[config.mk]
export PLATFORM = asap7
export DESIGN_NAME = fetch_unit_flat
export DESIGN_NICKNAME = d
export VERILOG_FILES = /design/src/rtl/fetch_if.sv /design/src/rtl/fetch_unit.sv /design/src/flat_wrapper.sv
export SDC_FILE = /design/constraint.sdc
export NUM_CORES = 1
export LEC_CHECK = 0
export BUFFER_PORTS_ARGS = -buffer_cell BUFx4_ASAP7_75t_R
export CORE_MARGIN = 1.5
export CORE_UTILIZATION = 30
export CORNER = TC
export CTS_CLUSTER_SIZE = 10
export DETAILED_ROUTE_END_ITERATION = 8
export GPL_TIMING_DRIVEN = 0
export PLACE_DENSITY = 0.54
export SLEW_MARGIN = 20
export SYNTH_ARGS = -nofsm -noshare
export SYNTH_HDL_FRONTEND = slang
export SYNTH_SLANG_ARGS = --single-unit
[constraint.sdc]
# times in ps, capacitances in fF
create_clock -name clk -period 1390 [get_ports clk]
set_input_delay 278 -clock clk [delete_from_list [all_inputs] [get_ports clk]]
set_output_delay 278 -clock clk [all_outputs]
set_load 1 [all_outputs]
[src/rtl/fetch_if.sv]
// fetch_if: fetch-stage bus bundle (instruction memory port, redirect, decode handshake, debug PC).
// master = fetch_unit side, slave = memory/decode/branch side.
interface fetch_if #(
    parameter int DATA_WIDTH = 32
);
    logic                  imem_req;
    logic [DATA_WIDTH-1:0] imem_addr;
    logic [DATA_WIDTH-1:0] imem_rdata;
    logic                  redirect_valid;
    logic [DATA_WIDTH-1:0] redirect_pc;
    logic                  instr_valid;
    logic [DATA_WIDTH-1:0] instr;
    logic [DATA_WIDTH-1:0] instr_pc;
    logic                  instr_ready;
    logic [DATA_WIDTH-1:0] fetch_pc;

    modport master (
        output imem_req, imem_addr, instr_valid, instr, instr_pc, fetch_pc,
        input  imem_rdata, redirect_valid, redirect_pc, instr_ready
    );

    modport slave (
        input  imem_req, imem_addr, instr_valid, instr, instr_pc, fetch_pc,
        output imem_rdata, redirect_valid, redirect_pc, instr_ready
    );
endinterface

[src/rtl/fetch_unit.sv]
// fetch_unit: PC owner issuing 1-cycle-latency imem reads into a PC-tagged prefetch FIFO feeding decode.
// Ports: clk, rst (async, active-high); bus (fetch_if.master): imem_req/imem_addr/imem_rdata,
// redirect_valid/redirect_pc, instr_valid/instr/instr_pc/instr_ready, fetch_pc (debug).
module fetch_unit #(
    parameter int                    DATA_WIDTH = 32,
    parameter int                    DEPTH      = 4,
    parameter logic [DATA_WIDTH-1:0] RESET_PC   = '0
) (
    input logic      clk,
    input logic      rst,
    fetch_if.master  bus
);
    localparam int AW = $clog2(DEPTH);
    localparam int CW = AW + 1;

    logic [DATA_WIDTH-1:0]            fetch_pc_q, fetch_pc_d, resp_pc_q, resp_pc_d;
    logic                             inflight_q, inflight_d;
    logic [CW-1:0]                    count_q, count_d;
    logic [AW-1:0]                    wr_q, wr_d, rd_q, rd_d;
    logic [DEPTH-1:0][DATA_WIDTH-1:0] pc_mem_q, pc_mem_d, ins_mem_q, ins_mem_d;
    logic [CW:0]                      occ;
    logic                             req, push, pop;

    always_comb begin
        // Occupancy includes the in-flight word; same-cycle pops are deliberately not credited.
        occ        = {1'b0, count_q} + {{CW{1'b0}}, inflight_q};
        req        = !rst && !bus.redirect_valid && (occ < (CW+1)'(DEPTH));
        push       = inflight_q && !bus.redirect_valid;
        pop        = (count_q != '0) && bus.instr_ready && !bus.redirect_valid;
        fetch_pc_d = bus.redirect_valid ? (bus.redirect_pc & ~DATA_WIDTH'(3))
                                        : req ? fetch_pc_q + DATA_WIDTH'(4) : fetch_pc_q;
        resp_pc_d  = req ? fetch_pc_q : resp_pc_q;
        inflight_d = req;
        wr_d       = bus.redirect_valid ? '0 : wr_q + AW'(push);
        rd_d       = bus.redirect_valid ? '0 : rd_q + AW'(pop);
        count_d    = bus.redirect_valid ? '0 : count_q + CW'(push) - CW'(pop);
        pc_mem_d   = pc_mem_q;
        ins_mem_d  = ins_mem_q;
        pc_mem_d[wr_q]  = push ? resp_pc_q : pc_mem_q[wr_q];
        ins_mem_d[wr_q] = push ? bus.imem_rdata : ins_mem_q[wr_q];
    end

    always_ff @(posedge clk or posedge rst) begin
        if (rst) begin
            fetch_pc_q <= RESET_PC;
            resp_pc_q  <= '0;
            inflight_q <= 1'b0;
            count_q    <= '0;
            wr_q       <= '0;
            rd_q       <= '0;
            pc_mem_q   <= '0;
            ins_mem_q  <= '0;
        end else begin
            fetch_pc_q <= fetch_pc_d;
            resp_pc_q  <= resp_pc_d;
            inflight_q <= inflight_d;
            count_q    <= count_d;
            wr_q       <= wr_d;
            rd_q       <= rd_d;
            pc_mem_q   <= pc_mem_d;
            ins_mem_q  <= ins_mem_d;
        end
    end

    assign bus.imem_req    = req;
    assign bus.imem_addr   = fetch_pc_q;
    assign bus.instr_valid = count_q != '0;
    assign bus.instr       = ins_mem_q[rd_q];
    assign bus.instr_pc    = pc_mem_q[rd_q];
    assign bus.fetch_pc    = fetch_pc_q;
endmodule

[src/flat_wrapper.sv]
// flat-port wrapper written by rule: the top's interface ports become plain ports
module fetch_unit_flat 
#(
    parameter int                    DATA_WIDTH = 32,
    parameter int                    DEPTH      = 4,
    parameter logic [DATA_WIDTH-1:0] RESET_PC   = '0
)
  (clk, rst, bus_imem_req, bus_imem_addr, bus_instr_valid, bus_instr, bus_instr_pc, bus_fetch_pc, bus_imem_rdata, bus_redirect_valid, bus_redirect_pc, bus_instr_ready);
  fetch_if #(.DATA_WIDTH(DATA_WIDTH)) bus_i ();
  input logic clk;
  input logic rst;
  output wire logic [$bits(bus_i.imem_req)-1:0] bus_imem_req;
  output wire logic [$bits(bus_i.imem_addr)-1:0] bus_imem_addr;
  output wire logic [$bits(bus_i.instr_valid)-1:0] bus_instr_valid;
  output wire logic [$bits(bus_i.instr)-1:0] bus_instr;
  output wire logic [$bits(bus_i.instr_pc)-1:0] bus_instr_pc;
  output wire logic [$bits(bus_i.fetch_pc)-1:0] bus_fetch_pc;
  input wire logic [$bits(bus_i.imem_rdata)-1:0] bus_imem_rdata;
  input wire logic [$bits(bus_i.redirect_valid)-1:0] bus_redirect_valid;
  input wire logic [$bits(bus_i.redirect_pc)-1:0] bus_redirect_pc;
  input wire logic [$bits(bus_i.instr_ready)-1:0] bus_instr_ready;
  assign bus_imem_req = bus_i.imem_req;
  assign bus_imem_addr = bus_i.imem_addr;
  assign bus_instr_valid = bus_i.instr_valid;
  assign bus_instr = bus_i.instr;
  assign bus_instr_pc = bus_i.instr_pc;
  assign bus_fetch_pc = bus_i.fetch_pc;
  assign bus_i.imem_rdata = bus_imem_rdata;
  assign bus_i.redirect_valid = bus_redirect_valid;
  assign bus_i.redirect_pc = bus_redirect_pc;
  assign bus_i.instr_ready = bus_instr_ready;
  fetch_unit #(.DATA_WIDTH(DATA_WIDTH), .DEPTH(DEPTH), .RESET_PC(RESET_PC)) u_core (.clk(clk), .rst(rst), .bus(bus_i));
endmodule
==> out/metrics.cfg, run 1 <==
[worst_setup_path]
crit_required_ps = 1112
crit_fanout = 11
critPathLaunchType = input port
path_class = input port to output port
end_kind = output port
cp.arrival_ps = 449

[power_and_ir_drop]
p_leak_nw = 249.4
p_sw_share_pct = 35.53
p_total_mw = 1.652
p_comb_share_pct = 48.9
p_int_mw = 1.065
powerDensity_mw_per_mm2 = 4689
seqPwrFrac_pct = 33.0
p_clk_share_pct = 18.1
switching_power_mw = 0.5871
irDropWorstVdd_v = 0.001107

[clock_tree]
cts_root_buf = BUFx8
cts_sinks = 324
cts_buffer_depth = 3
cts_tree = done
path_clk_slew_ps = 11
cts-htree-levels = 2
postCtsSetupBuffers = 0
ctsResizeCount = 0
cts_hold_repair.buffers = 0
clock_latency_ps = 96
cts_buffers = 38

[floorplan]
initial_core_util_pct = 30.33
rows = 115
fp.dieW_um = 34.33
dieArea_mm2 = 0.001179
core_um2 = 970.8
num_io_pins = 198
die_y_um = 34.33

[yosys]
synth_warnings = 1
synth_top_area_cell = DFFASRHQNx1
async_flop_share_pct = 100.0
synthFlopType = DFFASRHQNx1
synthTopCellsByArea = DFFASRHQNx1 42%, NAND2x1 11%, AO21x1 8.0%, OA211x2 7.8%, OA21x2 5.2%
yosys.area.top_type_share_pct = 41.71
ys_seq_area_share_pct = 41.71
yosys.cell_types.count = 38
synth_cells = 2160
synth_area_um2 = 294.5
synth.avg_cell_area_um2 = 0.1363
ys_ff_latch = 324

[final_layout]
fin_util_pct = 36.30
area_delta_synth_final_pct = 19.66
design_area_um2 = 352.4
fin_nets = 2793
drive_gt1_share_pct = 35.55
antenna_cells = 0

[placed_design]
gp_congestion = 0.5780
placed_area_um2 = 339.7
portBuffers = 190
dp_slack_ps = 661.4
hpwl_um = 6485

[timing]
clock-skew-final_ps = 9.881
worst_pin_slew_ps = 98.50
finalMaxSlewViolations = 0
maxSlewHeadroom_pct = 69.22
setup_ws_ps = 662.6
finalCritPeriodShare_pct = 52.33
finalCriticalPeriod_ps = 727.4
max_freq_mhz = 1375
hold_viol = 0
rsz0062_at_grt = no
setup_viol = 0

[job]
maxCapViolCount = 0

[route]
routed_via_density = 7.745
wl_m4_um = 979
drt_iter0_markers = 530
wl_m2_um = 3515
vias = 23340
wl_per_cell_um = 2.988
wl_m3_um = 4353
remaining_drc_errors = 0
first_pass_iters = 4
wirelength_um = 9006
ant_nets = 0

[outcome]
status = finished, final reports clean

[global_routing]
grt_pass1_vias = 20820
grt_overflow = 0
grt_pass1_wl_um = 13120
grt_max_degree = 48
grt.total_usage_pct = 8.882

[worst_hold_path]
hold_path.class = flip-flop to flip-flop

registers in the layout (all words and copies together), names as in the netlist:
| register | flops |
|---|---|
| u_core.ins_mem_q | 128 |
| u_core.wr_q | 2 |
| u_core.count_q | 3 |
| u_core.inflight_q | 1 |
| u_core.resp_pc_q | 30 |
| u_core.pc_mem_q | 128 |
| u_core.rd_q | 2 |
| u_core.bus.fetch_pc | 30 |
kinds of logic (layout without fill, tap and decap cells):
kind of cell | Yosys count | count (layout) | synth area share, %
AOI/OAI and AO/OA | 734 | 734 | 28.25
other | 2 | 328 | 0.02971
adders and majority gates | 1 | 1 | 0.06932
xor gates and xnor gates | 6 | 6 | 0.3268
DFF | 324 | 324 | 41.71
buffers and inverters | 388 | 628 | 8.145
and+or+nand+nor | 705 | 705 | 21.47
power groups by stage:
stage / sequential [mW] / clock (mW) / combinational, mW
floorplan: 0.540 / 0 / 0.629
global placement: 0.553 / 0 / 0.796
detailed placement: 0.548 / 0 / 0.806
CTS: 0.545 / 0.302 / 0.810
global route: 0.552 / 0.313 / 0.848
finish: 0.545 / 0.300 / 0.808
cell usage after synthesis (6+ instances only):
master,instances
AND4x1,13
OA31x2,66
AND5x1,8
OA21x2,149
AND2x2,79
AOI21x1,16
AO22x1,12
NAND2x1,368
AO32x1,9
OA211x2,197
OR3x1,53
DFFASRHQNx1,324
BUFx3,11
BUFx6f,6
AO21x1,268
INVx1,170
OR4x1,15
NOR2x1,141
NOR3x1,8
BUFx2,199
cell type report:
type | count | area [um^2]
flip-flops and latches | 324 | 122.8
clock buffers | 39 | 11.78
plain buffers | 217 | 16.46
inverters | 171 | 7.567
well taps | 288 | 8.398
multi-input cells | 1446 | 147.6
fillers | 4570 | 618.5
clock inverters | 3 | 0.8602
repair buffers | 198 | 22.54
tie cells | 328 | 14.35
cell usage in the layout (no fill, tap or decap), types with 9 or more instances in the layout:
cell type	instances
NAND2x1	368
DFFASRHQNx1	324
TIEHIx1	324
AO21x1	268
BUFx2	199
OA211x2	197
BUFx4	190
INVx1	169
OA21x2	149
NOR2x1	141
AND2x2	79
OA31x2	66
OR3x1	53
BUFx16f	37
AOI21x1	16
OR4x1	15
AND4x1	13
AO22x1	12
BUFx3	11
AO32x1	9
per-layer routing:
metal  global-route usage (%)  part of all wire, %  up-vias
M1                          -                    -     8101
M2                      21.35                   39    13460
M3                      18.05                   48     1608
M4                      2.579                   11      171
M5                      1.196                  1.7        0
M6                          0                    0        0
M7                          0                    0        -
critical path, stage by stage:
cell    delay (ps)
BUFx3           26
OR4x1           47
BUFx6f          25
INVx4           13
BUFx6f          22
BUFx4           27
metrics by stage:
step | hold WS, ps | instances | setup TNS, ps
floorplan | 52.91 | 2486 | 0
global placement | 54.97 | 2964 | -27200
detailed placement | 55.51 | 2972 | 0
CTS | 55.36 | 3014 | 0
global route | 57.57 | 3014 | 0
finish | 55.20 | 3014 | 0
path summary, 6_finish.rpt:
path	start	endpoint	slack, ps	depth (start not counted)
setup / recovery	bus_redirect_valid	bus_imem_req	663	6
hold / removal	u_core.pc_mem_q[32]	u_core.pc_mem_q[32]	55	1
setup reg to reg	u_core.wr_q[1]	u_core.ins_mem_q[84]	1031	5
hold reg to reg	u_core.pc_mem_q[32]	u_core.pc_mem_q[32]	55	1
max in group asynchronous	rst	u_core.ins_mem_q[84]	971	6
min in group asynchronous	rst	u_core.bus.fetch_pc[27]	211	2
Note: power is estimated with default switching activity, not from simulation.
==> run 2: changes to the inputs <==
Settings changed: ABC_AREA set to 1.
Clock period 1390 ps to 751 ps, I/O delays scaled along.
==> run 2 against run 1 <==
  * Via count is 0.18% higher
  * Power is 58% higher
  * Highest routed layer unchanged
  * Clock-buffer cell count stayed put
  * Hold slack better by 7.1 ps
  * Die area is 0.68% higher
  * Synthesized area is 0.75% higher
  * Sequential cell count stayed put
==> out/metrics.cfg, run 2 <==
[yosys]
yosys.cell_types.count = 39  ; was 38
synthTopCellsByArea = DFFASRHQNx1 41%, AOI21x1 10%, NOR2x1 10%, AO21x1 9.6%, AND2x2 4.2%  ; was DFFASRHQNx1 42%, NAND2x1 11%, AO21x1 8.0%, OA211x2 7.8%, OA21x2 5.2%
ys_seq_area_share_pct = 41.40  ; was 41.71%
synth_top_area_cell = DFFASRHQNx1  ; unchanged
synthFlopType = DFFASRHQNx1  ; unchanged
async_flop_share_pct = 100.0  ; unchanged
ys_ff_latch = 324  ; unchanged
yosysMostFrequentCell = NOR2x1  ; was NAND2x1
synth.avg_cell_area_um2 = 0.1318  ; was 0.1363 um^2
synth_area_um2 = 296.7  ; was 294.5 um^2
synth_warnings = 1  ; unchanged
synthTopCellsByCount = 345 x NOR2x1, 325 x AO21x1, 324 x DFFASRHQNx1  ; was 368 x NAND2x1, 324 x DFFASRHQNx1, 268 x AO21x1
yosys.area.top_type_share_pct = 41.40  ; was 41.71%
synth_cells = 2251  ; was 2160

[worst_setup_path]
r2r_end = u_core.count_q[2]  ; was u_core.ins_mem_q[84]
crit_path_top_delay_cell = AND3x4  ; was OR4x1
rrSetupSlack_ps = 406  ; was 1031 ps
cp.arrival_ps = 475  ; was 449 ps
path_class = input port to output port  ; unchanged
path_cells = BUFx4, INVx13, BUFx24, BUFx24, BUFx24, AND3x4, NAND2x2, INVx2, BUFx3, BUFx4  ; was BUFx3, OR4x1, BUFx6f, INVx4, BUFx6f, BUFx4
reg2reg_from = u_core.count_q[0]  ; was u_core.wr_q[1]
cp_slowest_stage_delay_ps = 54  ; was 47 ps
reg2reg_depth = 10  ; was 5
end_kind = output port  ; unchanged
crit_required_ps = 601  ; was 1112 ps
critPathMostFrequentCell = BUFx24  ; was BUFx6f
crit_fanout = 88  ; was 11
critPathLaunchType = input port  ; unchanged

[job]
maxCapViolCount = 0  ; unchanged

[timing]
finalMaxSlewViolations = 0  ; unchanged
finalCritPeriodShare_pct = 83.23
maxSlewHeadroom_pct = 31.83  ; was 69.22%
setup_ws_ps = 125.9  ; was 662.6 ps
hold_viol = 0  ; unchanged
setup_viol = 0  ; unchanged
rsz0062_at_grt = no  ; unchanged
worst_pin_slew_ps = 218.2  ; was 98.50 ps
max_freq_mhz = 1600
finalCriticalPeriod_ps = 625.1
clock-skew-final_ps = 10.21  ; was 9.881 ps

[clock_tree]
cts_buffers = 38  ; unchanged
cts-htree-levels = 2  ; unchanged
cts_root_buf = BUFx8  ; unchanged
cts_sinks = 324  ; unchanged
path_clk_slew_ps = 12  ; was 11 ps
ctsResizeCount = 0  ; unchanged
cts_hold_repair.buffers = 0  ; unchanged
cts_tree = done  ; unchanged
clock_latency_ps = 95  ; was 96 ps
postCtsSetupBuffers = 0  ; unchanged
cts_buffer_depth = 3  ; unchanged

[floorplan]
die_y_um = 34.45  ; was 34.33 um
core_um2 = 984.3  ; was 970.8 um^2
initial_core_util_pct = 30.14  ; was 30.33%
num_io_pins = 198  ; unchanged
dieArea_mm2 = 0.001187  ; was 0.001179 mm^2
rows = 116  ; was 115
fp.dieW_um = 34.45  ; was 34.33 um

[route]
wirelength_um = 9503  ; was 9006 um
drt_iter0_markers = 510  ; was 530
ant_nets = 0  ; unchanged
remaining_drc_errors = 0  ; unchanged
first_pass_iters = 5  ; was 4
wl_per_cell_um = 3.060  ; was 2.988 um
routed_via_density = 7.529  ; was 7.745
vias = 23390  ; was 23340

[final_layout]
reg_top3 = u_core.ins_mem_q (128), u_core.pc_mem_q (128)  ; unchanged
drive_gt1_share_pct = 23.23  ; was 35.55%
antenna_cells = 0  ; unchanged
nFillCells = 4751  ; was 4570
mostFrequentLayoutCells = 345 x NOR2x1, 325 x AO21x1, 324 x DFFASRHQNx1, 324 x TIEHIx1, 266 x AOI21x1  ; was 368 x NAND2x1, 324 x DFFASRHQNx1, 324 x TIEHIx1, 268 x AO21x1, 199 x BUFx2
area_delta_synth_final_pct = 19.35  ; was 19.66%
fin_nets = 2883  ; was 2793
fin_util_pct = 35.97  ; was 36.30%
final_common_cell = NOR2x1  ; was NAND2x1

[global_routing]
grt_overflow = 0  ; unchanged
grt_pass1_vias = 20990  ; was 20820
grt_max_degree = 96  ; was 48
grt.total_usage_pct = 9.369  ; was 8.882%
grt_pass1_wl_um = 13580  ; was 13120 um

[outcome]
status = finished, final reports clean  ; unchanged

[power_and_ir_drop]
powerDensity_mw_per_mm2 = 7380  ; was 4689 mW/mm^2
irDropWorstVdd_v = 0.002123  ; was 0.001107 V
p_total_mw = 2.613  ; was 1.652 mW
p_leak_nw = 279.2  ; was 249.4 nW

[worst_hold_path]
hold_depth = 1  ; unchanged
hold_path.class = flip-flop to flip-flop  ; unchanged
hold_end = u_core.resp_pc_q[26]  ; was u_core.pc_mem_q[32]
hp-start = u_core.resp_pc_q[26]  ; was u_core.pc_mem_q[32]

[placed_design]
hpwl_um = 6845  ; was 6485 um
dp_slack_ps = 134.0  ; was 661.4 ps
gp_congestion = 0.5903  ; was 0.5780
portBuffers = 190  ; unchanged

[run 2: cell types whose count changed in the layout (fill, tap and decap cells not counted), sizes merged, moves of 66 or more]
cell / before / now
OA211: 197 / 0
NOR2: 141 / 348
AOI21: 16 / 266
OA21: 149 / 41
INV: 172 / 245
NAND2: 368 / 94
OA31: 66 / 0
[run 2: per-stage QoR]
step	cell area (um^2)	hold WS [ps]	instances	setup TNS, ps
floorplan	311.0	54.74	2577	0
global placement	338.9	61.90	3058	-98.16
detailed placement	340.7	63.73	3062	0
CTS	352.8	60.51	3103	0
global route	354.1	61.47	3106	0
finish	354.1	62.32	3106	0
[run 2: how the worst max path moves through the flow]
stage	startpoint	end	depth (start not counted)
floorplan	rst	bus_imem_req	5
CTS	rst	bus_imem_req	9
finish	rst	bus_imem_req	10
global placement	rst	bus_imem_req	7
detailed placement	rst	bus_imem_req	9
global route	rst	bus_imem_req	10
[run 2: layout make-up]
type | count | area (um^2) | area share [%]
Multi-Input combinational cell | 1482 | 146.9 | 41.48
Sequential cell | 324 | 122.8 | 34.69
Timing Repair Buffer | 197 | 22.45 | 6.341
Buffer | 200 | 16.11 | 4.550
Tie cell | 328 | 14.35 | 4.052
Clock buffer | 39 | 11.78 | 3.327
Inverter | 243 | 10.96 | 3.096
Tap cell | 291 | 8.486 | 2.396
Clock inverter | 2 | 0.2479 | 0.07000
[run 2: logic make-up (layout without fill, tap and decap cells)]
kind of cell	after synthesis	count (layout)	share of synthesized area, %
AND/OR/NAND/NOR	709	709	21.49
other	2	328	0.02949
flip-flops	324	324	41.40
AO/OA/AOI/OAI	759	759	27.24
adder cells (fa/ha/maj)	1	1	0.06880
XOR/XNOR	13	13	0.7077
buffers and inverters	443	681	9.067
[run 2: critical path: cells and delay by family]
kind          cells  cell delay (ps)
simple gates      2               77
buf+inv           8              209
[run 2: where the power goes]
part / switching [mW] / internal, mW / total (mW)
clock: 0.215 / 0.332 / 0.547
sequential: 0.124 / 0.769 / 0.893
combinational: 0.630 / 0.543 / 1.17
total: 0.969 / 1.64 / 2.61
[run 2: metal layers]
metal / GRT usage [%] / wire length [um] / part of all wire, % / vias to the layer above
M1: - / - / - / 8092
M2: 22.12 / 3653 / 38 / 13590
M6: 0 / 0 / 0 / 0
M7: 0 / 0 / 0 / -
M3: 19.17 / 4642 / 49 / 1556
M4: 3.012 / 1035 / 11 / 150
M5: 1.268 / 172 / 1.8 / 0
==> run 3: changes to the inputs <==
Settings changed: ABC_AREA 1 to 0.
Clock period 751 ps to 580 ps, I/O delays scaled along.
==> run 3 against run 2 <==
  * Die area fell by 0.68%
  * Combinational power rose by 65%
  * Cell count fell by 3.1%
  * Power rose by 51%
  * Non-clock buffer count rose by 14
  * Global-route usage fell by 0.44 points
  * Sequential power rose by 47%
  * Hold slack got worse by 15 ps
  * Largest cell class unchanged
  * Clock skew rose by 1.0 ps
==> out/metrics.cfg, run 3 (synthesized netlist as in run 1, its figures left out) <==
[worst_setup_path]
cp.arrival_ps = 385  ; was 475 ps
crit_required_ps = 464  ; was 601 ps
crit_fanout = 10  ; was 88
path_class = flip-flop to output port  ; was input port to output port
critPathLaunchType = flip-flop  ; was input port
end_kind = output port  ; unchanged

[route]
ant_nets = 0  ; unchanged
wl_m2_um = 3474  ; was 3653 um
remaining_drc_errors = 0  ; unchanged
wl_m4_um = 1054  ; was 1035 um
wirelength_um = 9089  ; was 9503 um
first_pass_iters = 4  ; was 5
vias = 23450  ; was 23390
routed_via_density = 7.789  ; was 7.529
wl_per_cell_um = 3.020  ; was 3.060 um
drt_iter0_markers = 611  ; was 510
wl_m3_um = 4376  ; was 4642 um

[final_layout]
final_common_cell = NAND2x1  ; was NOR2x1
reg_top3 = u_core.ins_mem_q (128), u_core.pc_mem_q (128)  ; unchanged
area_delta_synth_final_pct = 19.20  ; was 19.35%
fin_nets = 2789  ; was 2883
multiInputGateArea_um2 = 147.6  ; was 146.9 um^2
antenna_cells = 0  ; unchanged
nFillCells = 4634  ; was 4751
regArea_um2 = 122.8  ; unchanged
drive_gt1_share_pct = 35.45  ; was 23.23%
mostFrequentLayoutCells = 368 x NAND2x1, 324 x DFFASRHQNx1, 324 x TIEHIx1, 268 x AO21x1, 199 x BUFx2  ; was 345 x NOR2x1, 325 x AO21x1, 324 x DFFASRHQNx1, 324 x TIEHIx1, 266 x AOI21x1

[floorplan]
core_um2 = 970.8  ; was 984.3 um^2
num_io_pins = 198  ; unchanged
die_y_um = 34.33  ; was 34.45 um
initial_core_util_pct = 30.33  ; was 30.14%
dieArea_mm2 = 0.001179  ; was 0.001187 mm^2
fp.dieW_um = 34.33  ; was 34.45 um
rows = 115  ; was 116

[global_routing]
grt_pass1_vias = 20910  ; was 20990
grt_overflow = 0  ; unchanged
grt_max_degree = 76  ; was 96
grt_pass1_wl_um = 13160  ; was 13580 um
grt.total_usage_pct = 8.927  ; was 9.369%

[clock_tree]
path_clk_slew_ps = 11  ; was 12 ps
postCtsSetupBuffers = 0  ; unchanged
cts_tree = done  ; unchanged
cts_sinks = 324  ; unchanged
ctsResizeCount = 0  ; unchanged
cts_buffers = 38  ; unchanged
clock_latency_ps = 97  ; was 95 ps
cts_hold_repair.buffers = 0  ; unchanged
cts_buffer_depth = 3  ; unchanged
cts_root_buf = BUFx8  ; unchanged
cts-htree-levels = 2  ; unchanged

[power_and_ir_drop]
p_total_mw = 3.957  ; was 2.613 mW
switching_power_mw = 1.407  ; was 0.9691 mW
p_leak_nw = 247.2  ; was 279.2 nW
p_comb_share_pct = 48.8  ; was 44.9%
powerDensity_mw_per_mm2 = 11270  ; was 7380 mW/mm^2
irDropWorstVdd_v = 0.002960  ; was 0.002123 V
p_sw_share_pct = 35.56  ; was 37.09%
seqPwrFrac_pct = 33.0  ; was 34.2%
p_int_mw = 2.550  ; was 1.644 mW
p_clk_share_pct = 18.1  ; was 20.9%

[placed_design]
hpwl_um = 6439  ; was 6845 um
portBuffers = 190  ; unchanged
gp_congestion = 0.5891  ; was 0.5903

[worst_hold_path]
hold_path.class = input port to async pin  ; was flip-flop to flip-flop

[timing]
finalMaxSlewViolations = 0  ; unchanged
clock-skew-final_ps = 11.23  ; was 10.21 ps
worst_pin_slew_ps = 190.1  ; was 218.2 ps
finalCritPeriodShare_pct = 86.41
finalCriticalPeriod_ps = 501.2
max_freq_mhz = 1995
rsz0062_at_grt = no  ; unchanged
hold_viol = 0  ; unchanged
fin_setup_tns_ps = 0  ; unchanged
maxSlewHeadroom_pct = 40.60  ; was 31.83%
setup_viol = 0  ; unchanged

[job]
maxCapViolCount = 0  ; unchanged

[outcome]
status = finished, final reports clean  ; unchanged

## run 3: power groups by stage
stage          combinational (mW)  clock [mW]  sequential [mW]
3_5_place_dp                 1.93           0             1.31
3_3_place_gp                 1.91           0             1.32
6_report                     1.93       0.717             1.31
4_1_cts                      1.94       0.725             1.31
5_1_grt                      2.03       0.749             1.32
2_1_floorplan                1.51           0             1.29
## run 3: worst paths after layout
path / depth (start not counted) / slack (ps) / from / to
worst min register to register: 1 / 55 / u_core.pc_mem_q[32] / u_core.pc_mem_q[32]
worst max register to register: 5 / 212 / u_core.wr_q[1] / u_core.pc_mem_q[83]
worst min-delay path: 2 / 47 / rst / u_core.bus.fetch_pc[17]
worst max-delay path: 5 / 79 / u_core.rd_q[1] / bus_instr_pc[3]
min in group clk: 3 / 52 / bus_redirect_pc[27] / u_core.bus.fetch_pc[27]
max in group asynchronous: 4 / 338 / rst / u_core.ins_mem_q[89]
## run 3: final cells by class
cell class | instances | area share (%)
inverter | 171 | 2.172
sequential | 324 | 34.99
clock buffer | 39 | 3.356
tie | 328 | 4.087
tap | 288 | 2.393
buffer | 217 | 4.689
clock inverter | 3 | 0.2451
timing repair buffer | 194 | 6.023
multi-input combinational | 1446 | 42.04
## run 3: critical path: stages, from the launching register on
cell and delay (ps):
DFFASRHQNx1 70, BUFx2 45, INVx1 51, BUFx2 54, AO21x1 33, BUFx4 29
## run 3: layer usage
metal / share of wire, % / up-vias / GRT usage, %
M7: 0 / - / 0
M6: 0 / 0 / 0
M5: 2.0 / 2 / 1.356
M4: 12 / 181 / 2.840
M3: 48 / 1732 / 18.07
M2: 38 / 13440 / 21.17
M1: - / 8093 / -
## run 3: per-stage QoR
step,setup slack (ps),instances,hold WS (ps),instance area (um^2),utilization [%]
finish,78.84,3010,46.94,351.0,36.16
global route,63.92,3010,41.58,351.0,36.16
floorplan,22.59,2486,52.91,308.7,-
detailed placement,120.7,2968,55.58,338.4,34.85
global placement,-184.1,2964,54.92,336.5,34.67
CTS,73.15,3010,46.86,351.0,36.16
